File: config.mk
export PLATFORM = asap7
export DESIGN_NAME = pe_bypass_ctrl_flat
export DESIGN_NICKNAME = d
export VERILOG_FILES = /design/src/rtl/pe_bypass_ctrl_pkg.sv /design/src/rtl/pe_bypass_ctrl_if.sv /design/src/rtl/pe_bypass_ctrl.sv /design/src/flat_wrapper.sv
export SDC_FILE = /design/constraint.sdc
export NUM_CORES = 1
export LEC_CHECK = 0
export BUFFER_PORTS_ARGS = -buffer_cell BUFx2_ASAP7_75t_R
export CELL_PAD_IN_SITES_DETAIL_PLACEMENT = 1
export CELL_PAD_IN_SITES_GLOBAL_PLACEMENT = 2
export CORE_MARGIN = 1.5
export CORE_UTILIZATION = 35
export CORNER = BC
export CTS_CLUSTER_SIZE = 30
export DETAILED_ROUTE_END_ITERATION = 7
export PLACE_DENSITY_LB_ADDON = 0.1
export SYNTH_ARGS = -nofsm -noshare
export SYNTH_HDL_FRONTEND = slang
export SYNTH_SLANG_ARGS = --single-unit
File: constraint.sdc
# times in ps, capacitances in fF
create_clock -name iClk -period 511 [get_ports iClk]
set_clock_uncertainty 15 [all_clocks]
set_input_delay 0 -clock iClk [delete_from_list [all_inputs] [get_ports iClk]]
set_output_delay 0 -clock iClk [all_outputs]
set_load 1 [all_outputs]
File: src/rtl/pe_bypass_ctrl_pkg.sv
// Shared encodings and record types for the PE bypass controller.
// The EX record tracks the single producer one stage ahead of IF.
package pe_bypass_ctrl_pkg;

  localparam int DEF_RF_INDEX_WIDTH = 5;
  localparam int DEF_SHADOW_IDX     = 31;

  typedef enum logic [1:0] {
    BYPASS_SRC_ALU    = 2'd0,
    BYPASS_SRC_MUL    = 2'd1,
    BYPASS_SRC_LSU    = 2'd2,
    BYPASS_SRC_SHADOW = 2'd3
  } bypass_src_e;

  // rem is one bit wide because unit latency never exceeds 2.
  typedef struct packed {
    logic                          vld;
    logic [DEF_RF_INDEX_WIDTH-1:0] dst;
    bypass_src_e                   src;
    logic                          rem;
  } ex_rec_t;

  typedef struct packed {
    logic        rd_a;
    logic        rd_b;
    bypass_src_e sel_a;
    bypass_src_e sel_b;
  } bp_out_t;

  function automatic logic rem_init(input bypass_src_e src, input int mul_lat, input int lsu_lat);
    case (src)
      BYPASS_SRC_MUL: return (mul_lat > 1);
      BYPASS_SRC_LSU: return (lsu_lat > 1);
      default:        return 1'b0;
    endcase
  endfunction

endpackage

File: src/rtl/pe_bypass_ctrl_if.sv
// IF-side request and ID-side bypass control bundle.
// master drives the IF instruction fields; slave is the bypass controller.
interface pe_bypass_ctrl_if #(
  parameter int RF_IDX_W = 5
);
  logic                iPipe_Stall;
  logic                iIF_Valid;
  logic [RF_IDX_W-1:0] iIF_RF_Read_Addr_A;
  logic [RF_IDX_W-1:0] iIF_RF_Read_Addr_B;
  logic                iIF_Read_En_A;
  logic                iIF_Read_En_B;
  logic                iIF_Dest_Write;
  logic [RF_IDX_W-1:0] iIF_Dest_Addr;
  logic [1:0]          iIF_Dest_Src;
  logic                oBP_Bypass_Read_A;
  logic                oBP_Bypass_Read_B;
  logic [1:0]          oBP_Bypass_Sel_A;
  logic [1:0]          oBP_Bypass_Sel_B;
  logic                oHazard_Stall;

  modport master (
    output iPipe_Stall, iIF_Valid, iIF_RF_Read_Addr_A, iIF_RF_Read_Addr_B,
           iIF_Read_En_A, iIF_Read_En_B, iIF_Dest_Write, iIF_Dest_Addr, iIF_Dest_Src,
    input  oBP_Bypass_Read_A, oBP_Bypass_Read_B, oBP_Bypass_Sel_A, oBP_Bypass_Sel_B,
           oHazard_Stall
  );

  modport slave (
    input  iPipe_Stall, iIF_Valid, iIF_RF_Read_Addr_A, iIF_RF_Read_Addr_B,
           iIF_Read_En_A, iIF_Read_En_B, iIF_Dest_Write, iIF_Dest_Addr, iIF_Dest_Src,
    output oBP_Bypass_Read_A, oBP_Bypass_Read_B, oBP_Bypass_Sel_A, oBP_Bypass_Sel_B,
           oHazard_Stall
  );
endinterface

File: src/rtl/pe_bypass_ctrl.sv
// Bypass flag/select generator: flags land one cycle after IF issue; hazard is combinational.
// iPipe_Stall freezes record and outputs; a MUL/LSU dependency costs one bubble cycle.
module pe_bypass_ctrl
  import pe_bypass_ctrl_pkg::*;
#(
  parameter int RF_IDX_W    = DEF_RF_INDEX_WIDTH,
  parameter int MUL_LATENCY = 2,
  parameter int LSU_LATENCY = 2,
  parameter int SHADOW_IDX  = DEF_SHADOW_IDX
) (
  input  logic             iClk,
  input  logic             iReset_n,
  pe_bypass_ctrl_if.slave  bp
);

  ex_rec_t rec_q, rec_d;
  bp_out_t out_q, out_d;
  logic    m_a, m_b, hazard, issue;

  always_comb begin
    rec_d  = rec_q;
    out_d  = out_q;
    m_a    = bp.iIF_Read_En_A & rec_q.vld & (bp.iIF_RF_Read_Addr_A == rec_q.dst);
    m_b    = bp.iIF_Read_En_B & rec_q.vld & (bp.iIF_RF_Read_Addr_B == rec_q.dst);
    hazard = bp.iIF_Valid & (m_a | m_b) & rec_q.rem;
    issue  = bp.iIF_Valid & ~hazard & ~bp.iPipe_Stall;

    if (!bp.iPipe_Stall) begin
      // Bubbles and idle cycles retire the producer to WB, where the RF port bypass covers it.
      out_d     = '0;
      rec_d.vld = 1'b0;
      if (issue) begin
        out_d.rd_a  = m_a & ~rec_q.rem;
        out_d.rd_b  = m_b & ~rec_q.rem;
        out_d.sel_a = out_d.rd_a ? rec_q.src : BYPASS_SRC_ALU;
        out_d.sel_b = out_d.rd_b ? rec_q.src : BYPASS_SRC_ALU;
        // r0/r1 never forward.
        rec_d.vld   = bp.iIF_Dest_Write & (bp.iIF_Dest_Addr > RF_IDX_W'(1));
        rec_d.dst   = bp.iIF_Dest_Addr;
        rec_d.src   = (bp.iIF_Dest_Addr == RF_IDX_W'(SHADOW_IDX)) ? BYPASS_SRC_SHADOW
                                                                  : bypass_src_e'(bp.iIF_Dest_Src);
        rec_d.rem   = rem_init(bypass_src_e'(bp.iIF_Dest_Src), MUL_LATENCY, LSU_LATENCY);
      end
    end
  end

  always_ff @(posedge iClk or negedge iReset_n) begin
    if (!iReset_n) begin
      rec_q <= '0;
      out_q <= '0;
    end else begin
      rec_q <= rec_d;
      out_q <= out_d;
    end
  end

  assign bp.oBP_Bypass_Read_A = out_q.rd_a;
  assign bp.oBP_Bypass_Read_B = out_q.rd_b;
  assign bp.oBP_Bypass_Sel_A  = out_q.sel_a;
  assign bp.oBP_Bypass_Sel_B  = out_q.sel_b;
  assign bp.oHazard_Stall     = hazard;

endmodule

File: src/flat_wrapper.sv
// flat-port wrapper written by rule: the top's interface ports become plain ports
module pe_bypass_ctrl_flat import pe_bypass_ctrl_pkg::*;
#(
  parameter int RF_IDX_W    = DEF_RF_INDEX_WIDTH,
  parameter int MUL_LATENCY = 2,
  parameter int LSU_LATENCY = 2,
  parameter int SHADOW_IDX  = DEF_SHADOW_IDX
)
  (iClk, iReset_n, bp_iPipe_Stall, bp_iIF_Valid, bp_iIF_RF_Read_Addr_A, bp_iIF_RF_Read_Addr_B, bp_iIF_Read_En_A, bp_iIF_Read_En_B, bp_iIF_Dest_Write, bp_iIF_Dest_Addr, bp_iIF_Dest_Src, bp_oBP_Bypass_Read_A, bp_oBP_Bypass_Read_B, bp_oBP_Bypass_Sel_A, bp_oBP_Bypass_Sel_B, bp_oHazard_Stall);
  pe_bypass_ctrl_if #(.RF_IDX_W(RF_IDX_W)) bp_i ();
  input  logic iClk;
  input  logic iReset_n;
  input wire logic [$bits(bp_i.iPipe_Stall)-1:0] bp_iPipe_Stall;
  input wire logic [$bits(bp_i.iIF_Valid)-1:0] bp_iIF_Valid;
  input wire logic [$bits(bp_i.iIF_RF_Read_Addr_A)-1:0] bp_iIF_RF_Read_Addr_A;
  input wire logic [$bits(bp_i.iIF_RF_Read_Addr_B)-1:0] bp_iIF_RF_Read_Addr_B;
  input wire logic [$bits(bp_i.iIF_Read_En_A)-1:0] bp_iIF_Read_En_A;
  input wire logic [$bits(bp_i.iIF_Read_En_B)-1:0] bp_iIF_Read_En_B;
  input wire logic [$bits(bp_i.iIF_Dest_Write)-1:0] bp_iIF_Dest_Write;
  input wire logic [$bits(bp_i.iIF_Dest_Addr)-1:0] bp_iIF_Dest_Addr;
  input wire logic [$bits(bp_i.iIF_Dest_Src)-1:0] bp_iIF_Dest_Src;
  output wire logic [$bits(bp_i.oBP_Bypass_Read_A)-1:0] bp_oBP_Bypass_Read_A;
  output wire logic [$bits(bp_i.oBP_Bypass_Read_B)-1:0] bp_oBP_Bypass_Read_B;
  output wire logic [$bits(bp_i.oBP_Bypass_Sel_A)-1:0] bp_oBP_Bypass_Sel_A;
  output wire logic [$bits(bp_i.oBP_Bypass_Sel_B)-1:0] bp_oBP_Bypass_Sel_B;
  output wire logic [$bits(bp_i.oHazard_Stall)-1:0] bp_oHazard_Stall;
  assign bp_i.iPipe_Stall = bp_iPipe_Stall;
  assign bp_i.iIF_Valid = bp_iIF_Valid;
  assign bp_i.iIF_RF_Read_Addr_A = bp_iIF_RF_Read_Addr_A;
  assign bp_i.iIF_RF_Read_Addr_B = bp_iIF_RF_Read_Addr_B;
  assign bp_i.iIF_Read_En_A = bp_iIF_Read_En_A;
  assign bp_i.iIF_Read_En_B = bp_iIF_Read_En_B;
  assign bp_i.iIF_Dest_Write = bp_iIF_Dest_Write;
  assign bp_i.iIF_Dest_Addr = bp_iIF_Dest_Addr;
  assign bp_i.iIF_Dest_Src = bp_iIF_Dest_Src;
  assign bp_oBP_Bypass_Read_A = bp_i.oBP_Bypass_Read_A;
  assign bp_oBP_Bypass_Read_B = bp_i.oBP_Bypass_Read_B;
  assign bp_oBP_Bypass_Sel_A = bp_i.oBP_Bypass_Sel_A;
  assign bp_oBP_Bypass_Sel_B = bp_i.oBP_Bypass_Sel_B;
  assign bp_oHazard_Stall = bp_i.oHazard_Stall;
  pe_bypass_ctrl #(.RF_IDX_W(RF_IDX_W), .MUL_LATENCY(MUL_LATENCY), .LSU_LATENCY(LSU_LATENCY), .SHADOW_IDX(SHADOW_IDX)) u_core (.iClk(iClk), .iReset_n(iReset_n), .bp(bp_i));
endmodule
# [After elaboration in Yosys (flattened, before gate mapping)]
# Cells that the tools add are included.
[op_classes] bitwise=15 order_cmp=1 n_eq_ne=5 n_reduce_logical=2 n_mux=6
[ops] cell="$and 1x1->1" count=11
[ops] cell="$eq 5x5->1" count=2
[ops] cell="$mux 9" count=1
[ops] cell="$mux 2" count=3
[ops] cell="$mux 6" count=1
[ops] cell="$eq 5x5->1 const B" count=1
[ops] cell="$gt 5x1->1 const B" count=1
[ops] cell="$not 1->1" count=3
[ops] cell="$eq 2x1->1 const B" count=1
[ops] cell="$eq 2x2->1 const B" count=1
[ops] cell="$reduce_and 2->1" count=1
[ops] cell="$reduce_or 2->1" count=1
[ops] cell="$mux 1" count=1
[ops] cell="$or 1x1->1" count=1
[word_totals] reg_bits=15 elab_cells=37 input_bits=24 output_inout_bits=7

# [Longest topological paths before layout]
# Gate-level depths: netlist of run 1.
[depth] word_depth=9 depth_mapped=5 depth_no_buf=4

# [Worst setup path before layout of run 1]
# Ideal clock, no wire load.
[synth_timing] kind="register to register" startpoint="register u_core.rec_q[3] in the netlist's numbering" endpoint="register u_core.rec_q[3] in the netlist's numbering" setup_slack_ps=325.9 setup_time_ps=14.8 path_stages_with_launch=6 n_path_buf=1 t_arrival_ps=155.4 period_less_slack_ps=185.1 required_time_ps=481.2 cell_sequence="DFFASRHQNx1 XOR2x2 AND4x2 AO221x1 BUFx6f AO22x2"
[synth_via] elab_chain_cells=9 word_cells_on_any_way=11 cone_classes="eq/ne (2); bitwise (8); reduce/logical (1)"
[synth_rtl] item="start, declared" line="pe_bypass_ctrl.sv:16" source="ex_rec_t rec_q, rec_d;"
[synth_rtl] item="start signal, assigned" line="pe_bypass_ctrl.sv:52" source="rec_q <= rec_d;"
[synth_rtl] item="$eq 5x5->1, on equally long branches" line="pe_bypass_ctrl.sv:23, pe_bypass_ctrl.sv:24"
[synth_rtl] item="$and 1x1->1, on equally long branches" line="pe_bypass_ctrl.sv:23, pe_bypass_ctrl.sv:24"
[synth_rtl] item="$or 1x1->1 (*)" line="pe_bypass_ctrl.sv:25" source="hazard = bp.iIF_Valid & (m_a | m_b) & rec_q.rem;"
[synth_rtl] item="$and 1x1->1 (*) (2 in series)" line="pe_bypass_ctrl.sv:25"
[synth_rtl] item="$not 1->1 (*)" line="pe_bypass_ctrl.sv:26" source="issue = bp.iIF_Valid & ~hazard & ~bp.iPipe_Stall;"
[synth_rtl] item="$and 1x1->1 (*) (2 in series)" line="pe_bypass_ctrl.sv:26"
[synth_rtl] item="$reduce_and 2->1 (no line) (*)"
# Every way passes the cells marked *; elsewhere a longest branch is shown, timed or not.
# A chain may end at the register's enable or synchronous reset.

# [Final worst setup path of run 1]
[layout_timing] startpoint="register u_core.rec_q[4] in the netlist's numbering" endpoint="output port bp_oHazard_Stall"
[layout_via] elab_chain_cells=5 word_cells_on_any_way=7 cone_classes="eq/ne (2); bitwise (5)"
[layout_rtl] item="$eq 5x5->1, on equally long branches" line="pe_bypass_ctrl.sv:23, pe_bypass_ctrl.sv:24"
[layout_rtl] item="$and 1x1->1, on equally long branches" line="pe_bypass_ctrl.sv:23, pe_bypass_ctrl.sv:24"
[layout_rtl] item="$or 1x1->1 (*)" line="pe_bypass_ctrl.sv:25"
[layout_rtl] item="$and 1x1->1 (*) (2 in series)" line="pe_bypass_ctrl.sv:25"
[layout_rtl] item="end, declared" line="flat_wrapper.sv:26" source="output wire logic [$bits(bp_i.oHazard_Stall)-1:0] bp_oHazard_Stall;"
# Marks and branches as above.

==> metrics.csv, run 1 <==
metric;value;unit
Area growth syn-to-layout;54.7;%
vias;1135;
M3 wire len;150;µm
first-pass GRT wire length;535;µm
Startpoint Class;register;
WP data arrival;202;ps
Critical Path RT;496;ps
final setup fails;0;
final wirelength;324;µm
top-count cell post-synth;INVx1;
simple-gate portion of the synthesized area;16.1;%
area leader, netlist;DFFASRHQNx1;
die area;82.5;µm²
complex-gate fraction of the synthesized area;17.6;%
FMAX;4.61;GHz
DRC;0;
Critical Path Start;u_core.rec_q[4]$_DFFE_PN0P_;
largest cells by area after synthesis;DFFASRHQNx1 44%, XOR2x2 8.7%, INVx1 6.4%, AND3x1 6.1%, AO22x2 5.6%;
Hold Path Class;in2async;
Post-synth top cells;19 x INVx1, 15 x DFFASRHQNx1, 9 x AND3x1;
worst slew pin tran;69.6;ps
Relative slew margins;78.3;%
DP Area;16.8;µm²
status;complete, no violations;
GPL Wtd Cong;0.491;
Max IR drop VDD;2.04;mV
Clock power frac;33.2;%
final setup TNS;0;ps
Antenna diodes;0;
RSZ-0062 raised after global routing;no;
IO Pins;31;
die boundary height;9.08;µm
Cell Area, Synth;12.9;µm²
vias per cell;5.28;
Worst Setup Path Type;reg2out;
# port buffers;30;
CTS tree;built;
Longest Clk Path Bufs;2;
fraction of the mapped netlist area in adder cells;0;%
largest family of logic cells by synthesized area;compound AO/OA/AOI/OAI gates;
Mapped Cells;87;
largest net degree at the start of global routing;16;
Routed Antenna Nets;0;
worst reg2reg path endpoint;u_core.bp.oBP_Bypass_Sel_A[0]$_DFFE_PN0N_;
CTS buffer count;3;
worst skew pair latency;33;ps
share of cells above drive strength 1;52.0;%
cell area after layout;20.0;µm²
wire length on M2;121;µm
part of the power in registers;36.2;%
CP Max Fanout;10;
R2R Setup Slk;301;ps
Yosys warnings;1;
First-pass DRT Iterations;2;
fraction of registers with async set/reset;100;%
fin crit period;217;ps
Reg2Reg Depth;6;
Net Sw Power;0.0321;mW
clock-pin slew on the worst setup and hold paths;21;ps
Iter 0 DRT Violations;19;
sw frac;29.7;%
core area;35.9;µm²
Clock Sinks;15;
Worst setup EP type;primary output;
Setup Fix Bufs, Post-CTS;0;
internal power;0.0762;mW
CTS Root Cell;BUFx2;
max_cap viols;0;
Final Net Count;196;
number of global-route vias before repair;1201;
final hold violations;0;
syn_area_per_cell;0.149;µm²
final worst-path cycle share;42.5;%
floorplan row count;22;
Synth top area share;43.9;%
flop and latch count out of synthesis;15;
GRT Total Usage;5.25;%
crit path to;bp_oHazard_Stall;
DR WL M4;27;µm
Initial Utilization;36.0;%
Power Density;5410;nW/µm²
XOR/XNOR share of the synthesized area;14.0;%
DIE WIDTH;9.08;µm
Max Slew Vio Count;0;
GRT overflow;0;
top_reg_cell synth;DFFASRHQNx1;
count of different cell masters after synthesis;22;
Comb power frac;30.6;%
sequential-to-total area share from yosys stat;43.9;%
dpl hpwl;246;µm
Pleak;10.1;nW
WL per Instance;1.51;µm
H-Tree Depth;1;
reg2reg start;u_core.rec_q[4]$_DFFE_PN0P_;
through the flow:
step	utilization [%]	total power, mW	std cells	hold WS, ps	worst slack, ps
3_3_place_gp	46.8	0.0674	173	-9.42	312
6_report	55.8	0.108	215	0.100	294
2_1_floorplan	-	0.0601	101	-31.9	326
3_5_place_dp	46.8	0.0675	173	-9.03	311
5_1_grt	55.8	0.112	215	0.986	284
4_1_cts	55.8	0.109	215	0.229	293
cell usage in the layout (no fill, tap or decap), drive strengths merged, types with 2 or more instances in the layout:
cell type  Yosys  layout
TIEHI          1      15
AND2           2       2
INV           19      19
AO22           7       7
AO32           4       4
XOR2          10      10
DFFASRHQN     15      15
NAND2          2       2
AND3           9       9
AOI22          4       4
AND4           6       6
BUF            2      72
worst min path at each step:
stage	cells past startpoint	start	slack, ps	endpoint
after floorplan	0	iReset_n	-32	u_core.bp.oBP_Bypass_Read_A$_DFFE_PN0N_
after global placement	1	iReset_n	-9	u_core.bp.oBP_Bypass_Sel_B[1]$_DFFE_PN0N_
after detailed placement	1	iReset_n	-9	u_core.bp.oBP_Bypass_Sel_B[0]$_DFFE_PN0N_
after CTS	5	bp_iIF_Dest_Addr[2]	0.2	u_core.rec_q[5]$_DFFE_PN0P_
after global routing	5	iReset_n	1	u_core.bp.oBP_Bypass_Sel_B[1]$_DFFE_PN0N_
final	5	iReset_n	0.1	u_core.bp.oBP_Bypass_Read_B$_DFFE_PN0N_
layout make-up:
cell class,count,area [µm²]
clock buffers,4,0.452
fillers,299,15.9
inverters,19,0.831
multi-input cells,50,6.17
flip-flops and latches,15,5.69
well taps,44,1.28
tie cells,15,0.656
repair buffers,68,4.96
power groups by stage:
stage	logic (mW)	registers (mW)	clock network [mW]
2_1_floorplan	0.0205	0.0396	0
3_3_place_gp	0.0273	0.0401	0
3_5_place_dp	0.0273	0.0402	0
4_1_cts	0.0331	0.0392	0.0364
5_1_grt	0.0348	0.0395	0.0373
6_report	0.0332	0.0392	0.0360
worst max-delay path, cell delays in order (launching register included):
cell         delay, ps
DFFASRHQNx1         54
XOR2x2              29
AND4x1              27
AOI22x1             30
NOR2x1              12
BUFx2               16
cell families (layout without fill, tap and decap cells):
logic type,Yosys count,count (layout)
flip-flops,15,15
XOR/XNOR,11,11
buffers and inverters,21,91
other,1,15
AO/OA/AOI/OAI,17,17
AND/OR/NAND/NOR,22,22
state kept, by name (all words and copies together) (netlist names):
| name | flops |
|---|---|
| u_core.bp.oBP_Bypass_Sel_B | 2 |
| u_core.rec_q | 9 |
| u_core.bp.oBP_Bypass_Sel_A | 2 |
| u_core.bp.oBP_Bypass_Read_A | 1 |
| u_core.bp.oBP_Bypass_Read_B | 1 |
per-layer routing:
layer	GRT usage (%)	vias up	part of all wire, %
M1	-	452	-
M2	10.6	614	37
M3	10.5	51	46
M4	1.44	18	8.3
M5	3.10	0	7.4
M6	0	0	0
M7	0	-	0
repair_timing:
action,in CTS,in global routing
endpoints found under the hold margin,30,0
endpoints found under the setup margin,0,0
hold buffers,38,0
resized for setup,0,0
No activity file was read; power rests on OpenSTA's default activity.
==> run 2: changes to the inputs <==
--- a/config.mk
+++ b/config.mk
@@ -9,7 +9,7 @@
 export CELL_PAD_IN_SITES_DETAIL_PLACEMENT = 1
 export CELL_PAD_IN_SITES_GLOBAL_PLACEMENT = 2
 export CORE_MARGIN = 1.5
-export CORE_UTILIZATION = 35
+export CORE_UTILIZATION = 33
 export CORNER = BC
 export CTS_CLUSTER_SIZE = 30
 export DETAILED_ROUTE_END_ITERATION = 7
==> constraint.sdc (replaced) <==
# times in ps, capacitances in fF
create_clock -name iClk -period 215 [get_ports iClk]
set_clock_uncertainty 15 [all_clocks]
set_input_delay 0 -clock iClk [delete_from_list [all_inputs] [get_ports iClk]]
set_output_delay 0 -clock iClk [all_outputs]
set_load 1 [all_outputs]
==> run 2 against run 1 <==
Power rose by 110%. Sequential share of layout area is 0.74 points higher. Die area grew 4.0%. Critical path type is now reg2reg. First-iteration DRC count increased by 47%. Critical endpoint is now u_core.rec_q[8]$_DFFE_PN0N_. Clock power grew 60%.
==> metrics.csv, run 2 (synthesis results as in run 1) <==
metric;value;unit;change
worst slew pin tran;47.1;ps;-22.4 ps
Power Density;11700;nW/µm²;+120%
Worst Setup Path Type;reg2reg;;
Max IR drop VDD;3.04;mV;+49%
first-pass GRT wire length;522;µm;-2.4%
most frequent cells in the layout;66 x BUFx2, 19 x INVx1, 15 x DFFASRHQNx1, 15 x TIEHIx1, 9 x AND3x1;;
grt peak-use layer;M3;;
final hold violations;0;;unchanged
max reg flops;9;;unchanged
WL per Instance;1.56;µm;+3.6%
die boundary height;9.26;µm;+2.0%
Startpoint Class;register;;
dpl hpwl;240;µm;-2.4%
Area growth syn-to-layout;50.8;%;
vias per cell;5.27;;-0.14%
Antenna diodes;0;;unchanged
core area;36.9;µm²;+2.7%
WP data arrival;220;ps;+18 ps
fillcell total;285;;-4.7%
Hold Path Class;in2reg;;
Largest Register;u_core.rec_q;;
Critical Path RT;229;ps;-267 ps
Iter 0 DRT Violations;28;;+9
Pleak;9.69;nW;-4.0%
# port buffers;30;;unchanged
DIE WIDTH;9.26;µm;+2.0%
FMAX;4.86;GHz;
IO Pins;31;;unchanged
post-place setup slack;15.7;ps;-295 ps
First-pass DRT Iterations;3;;+1
Max Slew Vio Count;0;;unchanged
vias;1107;;-2.5%
M4 Usage GRT;1.64;%;+0.20 points
number of global-route vias before repair;1122;;-6.6%
GRT Total Usage;4.81;%;-0.44 points
fin crit period;206;ps;
Post-CTS Resized;0;;unchanged
Reg2Reg Depth;6;;unchanged
CTS tree;built;;
final worst-path cycle share;95.7;%;
max_cap viols;0;;unchanged
CTS Root Cell;BUFx2;;
floorplan row count;22;;unchanged
placed cell count;173;;unchanged
clock-pin slew on the worst setup and hold paths;19;ps;-2 ps
Worst setup EP type;register;;
H-Tree Depth;1;;unchanged
Final Net Count;191;;-2.6%
worst setup slack after layout;9.31;ps;-285 ps
final setup TNS;0;ps;unchanged
Hold Crit Depth;5;;
GPL Wtd Cong;0.485;;-1.3%
GRT overflow;0;;unchanged
share of cells above drive strength 1;50.6;%;-1.4 points
Longest Clk Path Bufs;2;;unchanged
largest net degree at the start of global routing;16;;unchanged
commonest non-fill, non-tap cell in the layout;BUFx2;;
Routed Antenna Nets;0;;unchanged
status;complete, no violations;;
M2 Usage GRT;9.15;%;-1.5 points
post-route insts no fill;210;;-2.3%
Clock Sinks;15;;unchanged
GR Util M3;10.2;%;-0.36 points
CTS buffer count;3;;unchanged
DRC;0;;unchanged
die area;85.8;µm²;+4.0%
RSZ-0062 raised after global routing;no;;
DP Area;16.8;µm²;unchanged
Initial Utilization;35.1;%;-0.94 points
cell area after layout;19.5;µm²;-2.5%
CP Max Fanout;9;;-1
Hold WS;0.780;ps;+0.680 ps
final wirelength;328;µm;+1.2%
worst skew pair latency;32;ps;about the same
final setup fails;0;;unchanged
Relative slew margins;85.3;%;+7.0 points
run 2: cell count changes in the layout (fill, tap and decap cells not counted):
| cell | delta |
|---|---|
| BUFx3 | +1 |
| BUFx12 | -1 |
| BUFx2 | -5 |
run 2: worst max-delay path, cell delays in order (launching register included):
cell         delay [ps]
DFFASRHQNx1          53
XOR2x2               29
AND4x1               27
AOI22x1              17
BUFx3                24
AO32x1               22
BUFx2                13
run 2: worst paths after layout:
kind                                             start                                   endpoint  slack [ps]
max reg2reg                u_core.rec_q[4]$_DFFE_PN0P_                u_core.rec_q[8]$_DFFE_PN0N_           9
max                        u_core.rec_q[4]$_DFFE_PN0P_                u_core.rec_q[8]$_DFFE_PN0N_           9
max in group asynchronous                     iReset_n                u_core.rec_q[6]$_DFFE_PN0P_         171
min reg2reg                u_core.rec_q[2]$_DFFE_PN0P_                u_core.rec_q[2]$_DFFE_PN0P_          24
min in group asynchronous                     iReset_n  u_core.bp.oBP_Bypass_Sel_B[0]$_DFFE_PN0N_           1
min                                bp_iIF_Dest_Addr[4]                u_core.rec_q[2]$_DFFE_PN0P_         0.8
run 2: cell type report:
cell class	count	area, µm²	share of cell area, %
multi-input combinational	50	6.17	31.6
sequential	15	5.69	29.1
timing repair buffer	63	4.61	23.6
tap	44	1.28	6.57
inverter	19	0.831	4.26
tie	15	0.656	3.36
clock buffer	4	0.292	1.49
run 2: metal layers:
layer	vias to the layer above	wire (µm)
M4	17	29
M2	593	115
M5	0	16
M6	0	0
M3	57	166
M7	-	0
M1	440	-
run 2: through the flow:
stage / power, mW / utilization, %
floorplan: 0.143 / -
detailed placement: 0.161 / 45.6
finish: 0.229 / 52.9
CTS: 0.230 / 52.9
global route: 0.237 / 52.9
global placement: 0.160 / 45.6
run 2: power breakdown:
part | total [mW] | switching [mW] | internal, mW
clock | 0.0576 | 0.0328 | 0.0248
combinational | 0.0780 | 0.0314 | 0.0466
sequential | 0.0932 | 0.00943 | 0.0838
total | 0.229 | 0.0737 | 0.155
run 2: repair_timing:
item | CTS | global route
setup buffers | 1 | 0
setup endpoints to repair | 1 | 0
hold endpoints to repair | 30 | 0
hold buffers | 32 | 0
==> run 3: changes to the inputs <==
--- a/config.mk
+++ b/config.mk
@@ -5,11 +5,12 @@
 export SDC_FILE = /design/constraint.sdc
 export NUM_CORES = 1
 export LEC_CHECK = 0
+export ABC_AREA = 1
 export BUFFER_PORTS_ARGS = -buffer_cell BUFx2_ASAP7_75t_R
 export CELL_PAD_IN_SITES_DETAIL_PLACEMENT = 1
 export CELL_PAD_IN_SITES_GLOBAL_PLACEMENT = 2
 export CORE_MARGIN = 1.5
-export CORE_UTILIZATION = 33
+export CORE_UTILIZATION = 34
 export CORNER = BC
 export CTS_CLUSTER_SIZE = 30
 export DETAILED_ROUTE_END_ITERATION = 7
==> run 3 against run 2 <==
Utilization down 3.5 points. Final cell count up 30%. Non-clock buffer count is 6 higher. Global-route usage grew 0.42 points. Wire length grew 21%. Worst setup slack got worse by 1.4 ps. First-iteration DRC count decreased by 71%.
==> metrics.csv, run 3 <==
metric;value;unit;change
floorplan row count;26;;+18%
area leader, netlist;DFFASRHQNx1;;
final worst-path cycle share;96.3;%;+0.66 points
die area;103;µm²;+20%
CTS Root Cell;BUFx2;;
clock-pin slew on the worst setup and hold paths;22;ps;+3 ps
Max Slew Vio Count;0;;unchanged
Longest Clk Path Bufs;2;;unchanged
share of cells above drive strength 1;41.2;%;-9.4 points
Clock power frac;23.1;%;-2.1 points
Critical Path RT;222;ps;-7 ps
FMAX;4.83;GHz;-0.68%
internal power;0.161;mW;+3.7%
fillcell total;392;;+38%
CP Max Fanout;7;;-2
Area growth syn-to-layout;42.5;%;
final hold violations;0;;unchanged
Clock Sinks;15;;unchanged
flop and latch count out of synthesis;15;;unchanged
Startpoint Class;register;;
part of the power in registers;33.9;%;-6.8 points
Critical-path top delay cell;DFFASRHQNx1;;
first-pass GRT wire length;666;µm;+28%
final core occ;49.4;%;-3.5 points
Power Density;10800;nW/µm²;-8.2%
Yosys warnings;1;;unchanged
Iter 0 DRT Violations;8;;-71%
Max IR drop VDD;2.26;mV;-26%
Pwr Total;0.266;mW;+16%
Initial Utilization;34.7;%;-0.40 points
GRT overflow;0;;unchanged
dpl hpwl;307;µm;+28%
final setup TNS;0;ps;unchanged
max reg flops;9;;unchanged
fraction of registers with async set/reset;100;%;unchanged
DIE WIDTH;10.1;µm;+9.5%
status;complete, no violations;;
Antenna diodes;0;;unchanged
Post-synth top cells;29 x INVx1, 29 x NAND2x1, 15 x DFFASRHQNx1, 15 x OAI21x1;;
GRT Total Usage;5.23;%;+0.42 points
First-pass DRT Iterations;2;;-1
vias per cell;4.94;;-6.3%
IO Pins;31;;unchanged
CTS buffer count;3;;unchanged
top_reg_cell synth;DFFASRHQNx1;;
worst setup slack after layout;7.90;ps;-1.42 ps
Worst Setup Path Type;reg2reg;;
post-place setup slack;5.64;ps;-10.0 ps
cells along the critical path;BUFx3 > NOR2x1 > NOR2x1 > NAND2x1 > NOR3x1 > OAI21x1 > NAND2x2 > OAI21x1 > BUFx2;;
Worst path max stage delay;52;ps;about the same
number of global-route vias before repair;1464;;+30%
RSZ-0062 raised after global routing;no;;
max_cap viols;0;;unchanged
# port buffers;30;;unchanged
H-Tree Depth;1;;unchanged
final setup fails;0;;unchanged
Mapped Cells;137;;+57%
Hold WS;2.25;ps;+1.47 ps
most frequent cells in the layout;66 x BUFx2, 29 x INVx1, 29 x NAND2x1;;
Cell Area, Synth;17.4;µm²;+34%
GPL Wtd Cong;0.524;;+8.0%
CTS tree;built;;
sw frac;39.5;%;+7.3 points
DRC;0;;unchanged
worst skew pair latency;33;ps;+2 ps
Routed Antenna Nets;0;;unchanged
final wirelength;397;µm;+21%
Final Net Count;246;;+29%
Worst setup EP type;register;;
largest cells by area after synthesis;DFFASRHQNx1 33%, NAND2x1 15%, OAI21x1 10%, NAND3x1 7.4%, INVx1 7.3%;;
Relative slew margins;75.8;%;-9.4 points
commonest non-fill, non-tap cell in the layout;BUFx2;;
Largest Register;u_core.rec_q;;
fin crit period;207;ps;+1.42 ps
worst slew pin tran;77.4;ps;+30.2 ps
WP data arrival;214;ps;-6 ps
vias;1348;;+22%
Pleak;13.3;nW;+37%
largest net degree at the start of global routing;16;;unchanged
WL per Instance;1.45;µm;-6.9%
Hold Path Class;in2reg;;
Comb power frac;43.0;%;+8.9 points
syn_area_per_cell;0.127;µm²;-15%
sequential-to-total area share from yosys stat;32.7;%;-11 points
Net Sw Power;0.105;mW;+43%
core area;50.0;µm²;+36%
die boundary height;10.1;µm;+9.5%
count of different cell masters after synthesis;23;;+4.5%
Synth top area share;32.7;%;-11 points
run 3: cell count changes after synthesis, sizes merged, moves of 4 or more:
cell / delta
NAND2: +29
INV: +10
NAND3: +8
AO32: -4
NOR2: +8
AO22: -7
OAI21: +15
AND4: -6
AND3: -7
run 3: cell type report:
cell class                 instances  area, µm²  share of cell area (%)
clock buffer                       3      0.219                   0.884
clock inverter                     1     0.0875                   0.354
inverter                          29       1.27                    5.13
multi-input combinational         89       10.1                    40.7
sequential                        15       5.69                    23.0
tap                               52       1.52                    6.13
tie                               15      0.656                    2.65
timing repair buffer              69       5.23                    21.2
run 3: critical path, delay by kind of cell, from the launching register on:
kind	cells	cell delay, ps
AND/OR/NAND/NOR	5	63
flip-flops	1	52
buffers and inverters	2	34
AO/OA/AOI/OAI	2	30
run 3: timing repair:
action / in CTS / in global routing
gates cloned: 0 / 0
resized for setup: 0 / 0
hold buffers: 33 / 0
setup endpoints to repair: 1 / 2
endpoints found under the hold margin: 30 / 0
setup buffers: 3 / 1
pin swaps: 1 / 0
run 3: cells by family after synthesis:
kind of cell    synth area share (%)
simple gates                    35.1
buf+inv                         8.98
compound gates                  13.6
flops                           32.7
xor+xnor                        9.32
other cells                    0.252
run 3: routing by layer:
metal | up-vias | wire, µm | track usage, %
M1 | 565 | - | -
M2 | 717 | 152 | 10.5
M3 | 47 | 198 | 10.8
M4 | 19 | 27 | 1.98
M5 | 0 | 19 | 2.17
M6 | 0 | 0 | 0
M7 | - | 0 | 0
run 3: power by group through the flow:
stage	logic, mW	registers (mW)	clock network (mW)
after global placement	0.0944	0.0938	0
after global routing	0.120	0.0909	0.0652
final	0.115	0.0902	0.0615
after floorplan	0.0776	0.0920	0
after CTS	0.113	0.0907	0.0626
after detailed placement	0.0957	0.0940	0
run 3: path summary, 6_finish.rpt:
check | start | endpoint | slack [ps] | depth (start not counted)
worst min-delay path | bp_iIF_Dest_Addr[1] | u_core.rec_q[4]$_DFFE_PN0P_ | 2 | 6
max in group asynchronous | iReset_n | u_core.rec_q[6]$_DFFE_PN0P_ | 160 | 6
worst max-delay path | u_core.rec_q[3]$_DFFE_PN0P_ | u_core.rec_q[8]$_DFFE_PN0N_ | 8 | 9
worst max register to register | u_core.rec_q[3]$_DFFE_PN0P_ | u_core.rec_q[8]$_DFFE_PN0N_ | 8 | 9
min in group asynchronous | iReset_n | u_core.rec_q[8]$_DFFE_PN0N_ | 12 | 6
worst min register to register | u_core.bp.oBP_Bypass_Sel_B[1]$_DFFE_PN0N_ | u_core.bp.oBP_Bypass_Sel_B[1]$_DFFE_PN0N_ | 32 | 3
run 3: through the flow:
step | instance area (µm²) | std cells
floorplan | 18.0 | 151
global placement | 21.6 | 232
detailed placement | 21.6 | 232
CTS | 24.7 | 272
global route | 24.7 | 273
finish | 24.7 | 273
